===== src/rtl/servo_motion_ctrl.sv =====
// Four-joint servo motion controller: each frame every joint moves at most
// STEP_DEG degrees towards its commanded target, one joint per cycle.
module servo_motion_ctrl #(
    parameter int FRAME_CYCLES = 1_000_000,
    parameter int STEP_DEG     = 2,
    parameter int HOME_DEG     = 90
) (
    input  logic        clk,
    input  logic        reset_n,
    input  logic        cmd_valid,
    output logic        cmd_ready,
    input  logic [1:0]  cmd_joint,
    input  logic [7:0]  cmd_angle,
    input  logic        estop,
    output logic [31:0] angle_out,
    output logic        busy,
    output logic        done
);
    localparam int CW = (FRAME_CYCLES > 1) ? $clog2(FRAME_CYCLES) : 1;

    typedef enum logic {IDLE, UPDATE} state_t;

    state_t          state, state_nx;
    logic [CW-1:0]   cnt;
    logic            frame_tick;
    logic [1:0]      j, j_nx;
    logic [3:0][7:0] cur, tgt, cur_nx, tgt_nx;
    logic            chg_frame, chg_nx, done_nx;
    logic signed [8:0] d, ad;
    logic [7:0]      stepped;

    assign frame_tick = (cnt == CW'(FRAME_CYCLES - 1));
    assign cmd_ready  = (state == IDLE) && !estop;
    assign angle_out  = cur;

    always_comb begin
        busy = 1'b0;
        for (int n = 0; n < 4; n++)
            if (cur[n] != tgt[n]) busy = 1'b1;
    end

    // Targets never exceed 180, so stepping by STEP_DEG cannot wrap 8 bits.
    always_comb begin
        d  = $signed({1'b0, tgt[j]}) - $signed({1'b0, cur[j]});
        ad = (d < 0) ? -d : d;
        if (ad <= $signed(9'(STEP_DEG)))
            stepped = tgt[j];
        else if (d > 0)
            stepped = cur[j] + 8'(STEP_DEG);
        else
            stepped = cur[j] - 8'(STEP_DEG);
    end

    always_comb begin
        state_nx = state;
        j_nx     = j;
        cur_nx   = cur;
        tgt_nx   = tgt;
        chg_nx   = chg_frame;
        done_nx  = 1'b0;
        case (state)
            IDLE: begin
                if (frame_tick) begin
                    state_nx = UPDATE;
                    j_nx     = 2'd0;
                    chg_nx   = 1'b0;
                end
                if (cmd_valid && cmd_ready)
                    tgt_nx[cmd_joint] = (cmd_angle > 8'd180) ? 8'd180 : cmd_angle;
            end
            UPDATE: begin
                if (!estop) begin
                    cur_nx[j] = stepped;
                    if (stepped != cur[j]) chg_nx = 1'b1;
                end
                j_nx = j + 2'd1;
                if (j == 2'd3) begin
                    state_nx = IDLE;
                    done_nx  = chg_nx && (cur_nx == tgt_nx);
                end
            end
            default: state_nx = IDLE;
        endcase
        // Emergency stop pins every target to where the joint is right now.
        if (estop) begin
            tgt_nx = cur;
            if (state == UPDATE && j == 2'd3) done_nx = chg_nx;
        end
    end

    always_ff @(posedge clk or negedge reset_n) begin
        if (!reset_n) begin
            cnt       <= '0;
            state     <= IDLE;
            j         <= 2'd0;
            cur       <= {4{8'(HOME_DEG)}};
            tgt       <= {4{8'(HOME_DEG)}};
            chg_frame <= 1'b0;
            done      <= 1'b0;
        end else begin
            cnt       <= frame_tick ? '0 : cnt + CW'(1);
            state     <= state_nx;
            j         <= j_nx;
            cur       <= cur_nx;
            tgt       <= tgt_nx;
            chg_frame <= chg_nx;
            done      <= done_nx;
        end
    end
endmodule

===== config.mk =====
export PLATFORM = ihp-sg13g2
export DESIGN_NAME = servo_motion_ctrl
export DESIGN_NICKNAME = d
export VERILOG_FILES = /design/src/rtl/servo_motion_ctrl.sv
export SDC_FILE = /design/constraint.sdc
export NUM_CORES = 1
export LEC_CHECK = 0
export BUFFER_PORTS_ARGS = -buffer_cell sg13g2_buf_2
export CORE_ASPECT_RATIO = 1.5
export CORE_UTILIZATION = 65
export DETAILED_ROUTE_END_ITERATION = 12
export HOLD_SLACK_MARGIN = 0.12
export PLACE_DENSITY = 0.9
export SLEW_MARGIN = 0
export SYNTH_ARGS = -nofsm -noshare
export SYNTH_HDL_FRONTEND = slang
export SYNTH_SLANG_ARGS = --single-unit
export TNS_END_PERCENT = 5

===== constraint.sdc =====
create_clock -name clk -period 4.9 [get_ports clk]
set_input_delay 1.225 -clock clk [delete_from_list [all_inputs] [get_ports clk]]
set_output_delay 1.225 -clock clk [all_outputs]
set_load 0.005 [all_outputs]

# Word level (Yosys, flattened, before mapping)
# Cells that the tools add are included.
dict set report totals {
  output_inout_bits 35
  in_bits 14
  regBits 89
  elab_cells 85
}
dict set report op_classes {
  eq_ne 10
  magnitude_cmp 8
  add_sub_neg 6
  n_bitwise 1
  mux 38
  reduce_logical 9
}
# operator count
set op_table {}
lappend op_table {{$mux W32} 5}
lappend op_table {{$bwmux W32} 2}
lappend op_table {{$mux W8} 7}
lappend op_table {{$ne A8 B8 Y1} 5}
lappend op_table {{$bmux W8 S2} 2}
lappend op_table {{$demux W8 S2} 2}
lappend op_table {{$eq A32 B32 Y1} 1}
lappend op_table {{$add A20 B1 Y20 const B} 1}
lappend op_table {{$eq A20 B20 Y1 const B} 1}
lappend op_table {{$mux W20} 1}
lappend op_table {{$mux W1} 14}
lappend op_table {{$gt A9 B1 Y1 const B} 1}
lappend op_table {{$le A9 B3 Y1 const B} 1}
lappend op_table {{$lt A9 B1 Y1 const B} 1}
lappend op_table {{$mux W9} 1}
lappend op_table {{$neg A9 Y9} 1}
lappend op_table {{$sub A8 B8 Y9} 1}
lappend op_table {{$add A8 B2 Y8 const B} 1}
lappend op_table {{$gt A8 B8 Y1 const B} 1}
lappend op_table {{$sub A8 B2 Y8 const B} 1}
lappend op_table {{$logic_and A1 B1 Y1} 6}
lappend op_table {{$lt A2 B3 Y1 const B} 2}
lappend op_table {{$ge A2 B1 Y1 const B} 2}
lappend op_table {{$ne A2 B2 Y1 const B} 2}
lappend op_table {{9 further kinds} 10}

# Logic depth before layout (Yosys ltp)
# Gate-level depths: netlist of run 1.
dict set report depth {
  depth_word 16
  depth_mapped 22
  mapped_depth_nobuf 15
}

# Worst setup path after synthesis of run 1
# OpenSTA, ideal clock, no wires.
dict set report synth_timing {
  kind {input-to-output}
  start {input port estop}
  end {output port cmd_ready}
  path_stages 4
  setup_slack_ns 1.917
  path_buffers 3
  arrival_ns 1.758
  path_cell_list {buf_1 buf_1 buf_1 nor2_1}
}
dict set report synth_via {
  elab_chain_len 2
}
# element line
set synth_rtl {}
lappend synth_rtl {{from (decl)} 14} ;# input logic estop,
lappend synth_rtl {{$logic_not A1 Y1} --}
lappend synth_rtl {{$logic_and A1 B1 Y1} 33} ;# assign cmd_ready = (state == IDLE) && !estop;
lappend synth_rtl {{to (decl)} 11} ;# output logic cmd_ready,
# Every way passes these cells.

# Worst setup path after layout of run 1
dict set report layout_timing {
  start {register j[0]}
  end {register done}
}
dict set report layout_via {
  elab_chain_len 16
  elab_cells_between_ends 35
  classes_between {4 x add/sub; 5 x order compare; 3 x eq/ne; 20 x mux; 3 x reduce/logical}
}
# element line
set layout_rtl {}
lappend layout_rtl {{from (decl)} 26} ;# logic [1:0] j, j_nx;
lappend layout_rtl {{from (signal assigned)} 103} ;# j <= j_nx;
lappend layout_rtl {{$bmux W8 S2, on equally long branches} --}
lappend layout_rtl {{$mux W8, on equally long branches} --}
lappend layout_rtl {{$sub A8 B8 Y9} 44} ;# d = $signed({1'b0, tgt[j]}) - $signed({1'b0, cur[j]});
lappend layout_rtl {{$neg A9 Y9 / $lt A9 B1 Y1 (equally long branches)} 45} ;# ad = (d < 0) ? -d : d;
lappend layout_rtl {{$mux W9} 45}
lappend layout_rtl {{$le A9 B3 Y1} 46} ;# if (ad <= $signed(9'(STEP_DEG)))
lappend layout_rtl {{$mux W8} 46}
lappend layout_rtl {{$bwmux W32 / $ne A8 B8 Y1 (equally long branches)} {73, 74}}
lappend layout_rtl {{$mux W32 / $mux W1 (equally long branches)} {72, 74}}
lappend layout_rtl {{$mux W32 / $mux W1 (equally long branches)} {61, 72}}
lappend layout_rtl {{$eq A32 B32 Y1 / $mux W1 (equally long branches)} {79, 61}}
lappend layout_rtl {{$logic_and A1 B1 Y1} 79} ;# done_nx = chg_nx && (cur_nx == tgt_nx);
lappend layout_rtl {{$mux W1} 77} ;# if (j == 2'd3) begin
lappend layout_rtl {{$mux W1} 61} ;# case (state)
lappend layout_rtl {{$mux W1} 87} ;# if (state == UPDATE && j == 2'd3) done_nx = chg_nx;
lappend layout_rtl {{$mux W1 (*)} 85} ;# if (estop) begin
lappend layout_rtl {{via done_nx} 28} ;# logic chg_frame, chg_nx, done_nx;
lappend layout_rtl {{to (signal assigned)} 107} ;# done <= done_nx;
lappend layout_rtl {{to (decl)} 17} ;# output logic done
# The timed path passes the listed nets; every way through them passes the cells marked *. The select of a mux whose other input is x is not followed.
# A chain may end at the register's enable or synchronous reset.

==> reports/results.ini, run 1 <==
[floorplan]
fp.dieW_microns=145
num_io_pins=49
die_area_sq_um=29000
tap_cells=0
rows=43
die_h_microns=200
coreArea_sq_um=17800
start_util_pct=66.3

[yosys]
synth_common_cells=o21ai_1 (105), nand2_1 (102), dfrbpq_1 (89)
synth_seq_cells=89
synth-xor-area-share_pct=8.37
synth-simple-area-share_pct=22.9
ys_seq_area_share_pct=37.0
synthFlopType=dfrbpq_1
yosysMostFrequentCell=o21ai_1
ys_types=38
netlist_instances=802
synth_compound_area_share_pct=15.7
syn_area_sq_um=11800
synth_area_leader_cell=dfrbpq_1
synth.avg_cell_area_sq_um=14.7
synth.area.top_cells=dfrbpq_1 (37%), o21ai_1 (8.1%), nand2_1 (6.3%), mux4_1 (5.2%), xnor2_1 (4.8%)
synth_comb_area_leader=simple AND/OR/NAND/NOR gates
muxShareOfSynthArea_pct=7.94
yosys_warnings=1
netlist.area_leader.share_pct=37.0
synth_fp_nets=816

[clocking]
cts_sinks=89
cts_made_buffers=17
cts_resized=0
post-cts-setup-buffer-count=0
clk_path_buf_depth=2
ctsHtreeMaxLevel=4
cts_tree=done
cts_hold_buf=0
clkTransAtPathRegs_ns=0.03
cts-root-buf=buf_8
clk_latency_ns=0.30

[placement]
gp_congestion=0.627
port_buffers=48
dp_cells=838
dp_hpwl_microns=21200

[layout]
fin_nets=871
finalNonFillerCells=862
drive_gt1_share_pct=8.82
antenna_cells=0
areaGrowthSynthToFinish_pct=7.66

[critical_path]
max_stage_delay_ns=0.42
critPathTopFamily=compound AO/OA/AOI/OAI gates
worstSetupStartpointType=flop
critPathArrivalTime_ns=4.49
cp_num_buf_inv=2
r2r_cells=17
worstSetupPathType=flop to flop
r2r_slack_ns=0.58
cp_common_cell=a221oi_1
path_max_fanout=8
timing.rr.end=done
crit_slowest_cell=a221oi_1
reg2reg_from=j[0]
worst_ep_required_time_ns=5.07
end_kind=flop
path_cells=buf_1 > buf_1 > mux4_1 > nand2b_1 > o21ai_1 > a221oi_1 > a221oi_1 > xnor2_1 > or4_1 > a21o_1 > a221oi_1 > xor2_1 > a221oi_1 > nor4_1 > nor4_1 > nand4_1 > o21ai_1

[hold_path]
hold_path_class=flop to flop
hp-start=cnt[1]
whs_endpoint=cnt[1]
min_path_cells=1

[sta]
min_period_ns=4.32
setup_viol_count_final=0
hold_violations=0
worst_pin_slew_ns=0.485
drv_fanout=1
slew_headroom_pct=80.7
fmax_mhz=231
grt_setup_unrepaired=no
skew_ns=0.00875
finalCritPeriodShare_pct=88.2
drv_slew=0
tns_ns=0

[route]
dr.pass1.iters=5
detail-route-antenna-nets=0
wl_per_cell_microns=31.2
drt_iter0_markers=701
num_vias=6561
wl_microns=26900
remaining_drc_errors=0
via_per_inst=7.61

[global_route]
grt_pass1_vias=5960
grt_overflow=0
grtUsageTotal_pct=12.6
grt_max_degree=17
antenna_found_initial=0
grt_pass1_wl_microns=40800

[power_and_ir_drop]
swShare_pct=18.0
switchingPower_uw=333
seqPwrFrac_pct=53.1
comb_power_share_pct=8.1
p_int_mw=1.52
powerDensity_nw_per_um2=146
leakagePower_nw=405
p_clk_share_pct=38.7
peakVddDrop_v=0.00183

[status]
violations=fanout limit
status=finished, violations left

[run]
maxCapViolations=0

worst reg2reg max path, stage by stage (launching register included):
cell      delay [ns]
dfrbpq_1        0.34
buf_1           0.35
buf_1           0.30
mux4_1          0.20
nand2b_1        0.11
o21ai_1         0.28
a221oi_1        0.18
a221oi_1        0.42
xnor2_1         0.27
or4_1           0.35
a21o_1          0.14
a221oi_1        0.41
xor2_1          0.18
a221oi_1        0.13
nor4_1          0.07
nor4_1          0.16
nand4_1         0.19
o21ai_1         0.11
placed cells by master, fill, tap and decap left out, types with 29 or more instances in the layout:
master | Yosys | layout
o21ai_1 | 105 | 105
dfrbpq_1 | 89 | 89
nor2_1 | 52 | 52
a21oi_1 | 47 | 47
buf_1 | 40 | 53
inv_1 | 45 | 52
xor2_1 | 29 | 29
xnor2_1 | 39 | 39
nand2_1 | 102 | 102
buf_2 | 12 | 48
metrics by stage:
| step | setup slack [ns] | instance area, sq um | hold WS [ns] | total power [mW] | utilization, % |
|---|---|---|---|---|---|
| floorplan | 1.92 | 11800 | 0.259 | 1.10 | - |
| global placement | 0.971 | 11900 | 0.270 | 1.13 | 66.9 |
| detailed placement | 0.776 | 11900 | 0.277 | 1.13 | 66.9 |
| CTS | 0.720 | 12700 | 0.287 | 1.85 | 71.4 |
| global route | 0.362 | 12700 | 0.306 | 1.89 | 71.4 |
| finish | 0.579 | 12700 | 0.282 | 1.85 | 71.4 |
layout make-up:
class                      instances  area (sq um)
clock buffer                      17           749
clock inverter                     7          38.1
fill                             785          5090
inverter                          46           252
multi-input combinational        602          6480
sequential                        89          4360
timing repair buffer             101           820
how the worst max path moves through the flow:
stage	startpoint	to	slack [ns]	depth (start not counted)
after floorplan	estop	cmd_ready	1.92	4
after global placement	j[0]	done	0.97	17
after detailed placement	j[0]	done	0.78	17
after CTS	j[0]	done	0.72	17
after global routing	j[0]	done	0.36	17
final	j[0]	done	0.58	17
metal layers:
metal	global-route usage, %	share of wire [%]	wire [microns]	up-vias
Metal1	-	-	-	2950
Metal2	35.2	48	12900	2963
Metal3	15.4	36	9580	636
Metal4	3.10	16	4420	12
Metal5	0	0.20	55	-
sequential cells by signal, summed over array words and instances (netlist names):
signal	cells
j	2
done	1
chg_frame	1
tgt	32
cnt	20
angle_out	32
state	1
power by group through the flow:
stage | combinational (mW) | clock [mW] | sequential, mW
finish | 0.151 | 0.717 | 0.984
global route | 0.162 | 0.747 | 0.984
CTS | 0.146 | 0.722 | 0.983
detailed placement | 0.143 | 0 | 0.991
global placement | 0.138 | 0 | 0.991
floorplan | 0.113 | 0 | 0.986
cells by family after synthesis:
kind of cell / Yosys count
compound gates: 188
xor+xnor: 68
simple gates: 312
flops: 89
mux: 34
buf+inv: 111
Note: power is estimated with default switching activity, not from simulation.
==> run 2: changes to the inputs <==
--- a/config.mk
+++ b/config.mk
@@ -7,9 +7,11 @@
 export LEC_CHECK = 0
 export BUFFER_PORTS_ARGS = -buffer_cell sg13g2_buf_2
 export CORE_ASPECT_RATIO = 1.5
+export CORE_MARGIN = 20
 export CORE_UTILIZATION = 65
 export DETAILED_ROUTE_END_ITERATION = 12
 export HOLD_SLACK_MARGIN = 0.12
+export MAX_ROUTING_LAYER = Metal4
 export PLACE_DENSITY = 0.9
 export SLEW_MARGIN = 0
 export SYNTH_ARGS = -nofsm -noshare
==> run 2 against run 1 <==
Compared with the run above: the run still ends with fanout limit unresolved; global-route usage up 4.2 points; via count down 0.55%; register-to-register slack better by 0.18 ns; cell area down 0.12%; highest routed layer is now Metal4; sequential share of layout area about the same; sequential power about the same; critical path depth unchanged; first-iteration DRC count down 12%.
==> reports/results.ini, run 2 (synthesized netlist as in run 1, its figures left out) <==
[layout]
areaGrowthSynthToFinish_pct=7.54
antenna_cells=0
fin_nets=869
final_common_cell=o21ai_1
layout_common_cells=o21ai_1 (105), nand2_1 (102), dfrbpq_1 (89)
drive_gt1_share_pct=8.84

[critical_path]
worstSetupStartpointType=flop
reg2reg_from=j[0]
cp_common_cell=a221oi_1
critPathTopFamily=compound AO/OA/AOI/OAI gates
cp_num_buf_inv=2
critPathArrivalTime_ns=4.31
worst_ep_required_time_ns=5.07
worstSetupPathType=flop to flop
startpoint=j[0]
max_stage_delay_ns=0.41
end_kind=flop
path_cells=buf_1 > buf_1 > mux4_1 > nand2b_1 > o21ai_1 > a221oi_1 > a221oi_1 > xnor2_1 > or4_1 > a21o_1 > a221oi_1 > xor2_1 > a221oi_1 > nor4_1 > nor4_1 > nand4_1 > o21ai_1
crit_slowest_cell=a221oi_1
path_max_fanout=8

[route]
drt_iter0_markers=619
detail-route-antenna-nets=0
wl_microns=27200
remaining_drc_errors=0
via_per_inst=7.59
num_vias=6525
dr.pass1.iters=5
wl_per_cell_microns=31.6

[power_and_ir_drop]
powerDensity_nw_per_um2=146
leakagePower_nw=377
power_mw=1.86
peakVddDrop_v=0.00154

[sta]
drv_fanout=1
slew_headroom_pct=80.3
hold_violations=0
tns_ns=0
worst_pin_slew_ns=0.493
skew_ns=0.0119
drv_slew=0
fmax_mhz=242
worst_slack_ns=0.762
finalCritPeriodShare_pct=84.4
setup_viol_count_final=0
min_period_ns=4.14
grt_setup_unrepaired=no

[run]
maxCapViolations=0

[floorplan]
num_io_pins=49
coreArea_sq_um=17400
fp.dieW_microns=150
tap_cells=0
die_area_sq_um=30700
die_h_microns=205
rows=42
start_util_pct=67.9

[placement]
port_buffers=48
preCtsSetupSlack_ns=0.878
dp_hpwl_microns=21500
gp_congestion=0.748

[clocking]
ctsHtreeMaxLevel=4
cts_made_buffers=17
cts_tree=done
cts_resized=0
post-cts-setup-buffer-count=0
clk_latency_ns=0.30
clk_path_buf_depth=2
clkTransAtPathRegs_ns=0.03
cts_hold_buf=0
cts_sinks=89
cts-root-buf=buf_8

[global_route]
grt_pass1_wl_microns=41900
grt_overflow=0
grt_pass1_vias=5941
grt_max_degree=17
grtUsageTotal_pct=16.8
metal2_usage_pct=33.5
grt_use_metal4_pct=2.33
antenna_found_initial=0
grt_busiest_layer=Metal2
use_metal3_pct=15.0

[hold_path]
hp-start=cnt[1]
hold_path_class=flop to flop

[status]
violations=fanout limit
status=finished, violations left

[run 2: cell count changes in the layout (fill, tap and decap cells not counted)]
cell / previous run / this run
buf_1: 53 / 51
[run 2: per-stage QoR]
| stage | util (%) | hold slack [ns] | area, sq um | std cells |
|---|---|---|---|---|
| 2_1_floorplan | - | 0.259 | 11800 | 802 |
| 3_3_place_gp | 68.5 | 0.270 | 11900 | 836 |
| 3_5_place_dp | 68.5 | 0.275 | 11900 | 836 |
| 4_1_cts | 73.0 | 0.286 | 12700 | 860 |
| 5_1_grt | 73.0 | 0.295 | 12700 | 860 |
| 6_report | 73.0 | 0.285 | 12700 | 860 |
[run 2: area by class of cell]
class                      count  area [sq um]
timing repair buffer          99           806
inverter                      46           252
sequential                    89          4360
clock inverter                 7          38.1
fill                         768          4690
multi-input combinational    602          6480
clock buffer                  17           749
[run 2: final timing paths]
check | endpoint | slack (ns) | depth (start not counted)
max | done | 0.76 | 17
min | cnt[1] | 0.28 | 1
max reg2reg | done | 0.76 | 17
min reg2reg | cnt[1] | 0.28 | 1
max in group asynchronous | tgt[14] | 2.96 | 4
min in group asynchronous | cnt[12] | 1.16 | 1
[run 2: where the power goes]
group	switching, mW	internal, mW	total [mW]
Sequential	0.0133	0.970	0.984
Combinational	0.0963	0.0550	0.151
Clock	0.229	0.493	0.722
Total	0.338	1.52	1.86
[run 2: routing by layer]
metal   up-vias  wire length (microns)
Metal5        -                      0
Metal2     3006                  13700
Metal3      573                   9630
Metal4        0                   3850
Metal1     2946                      -
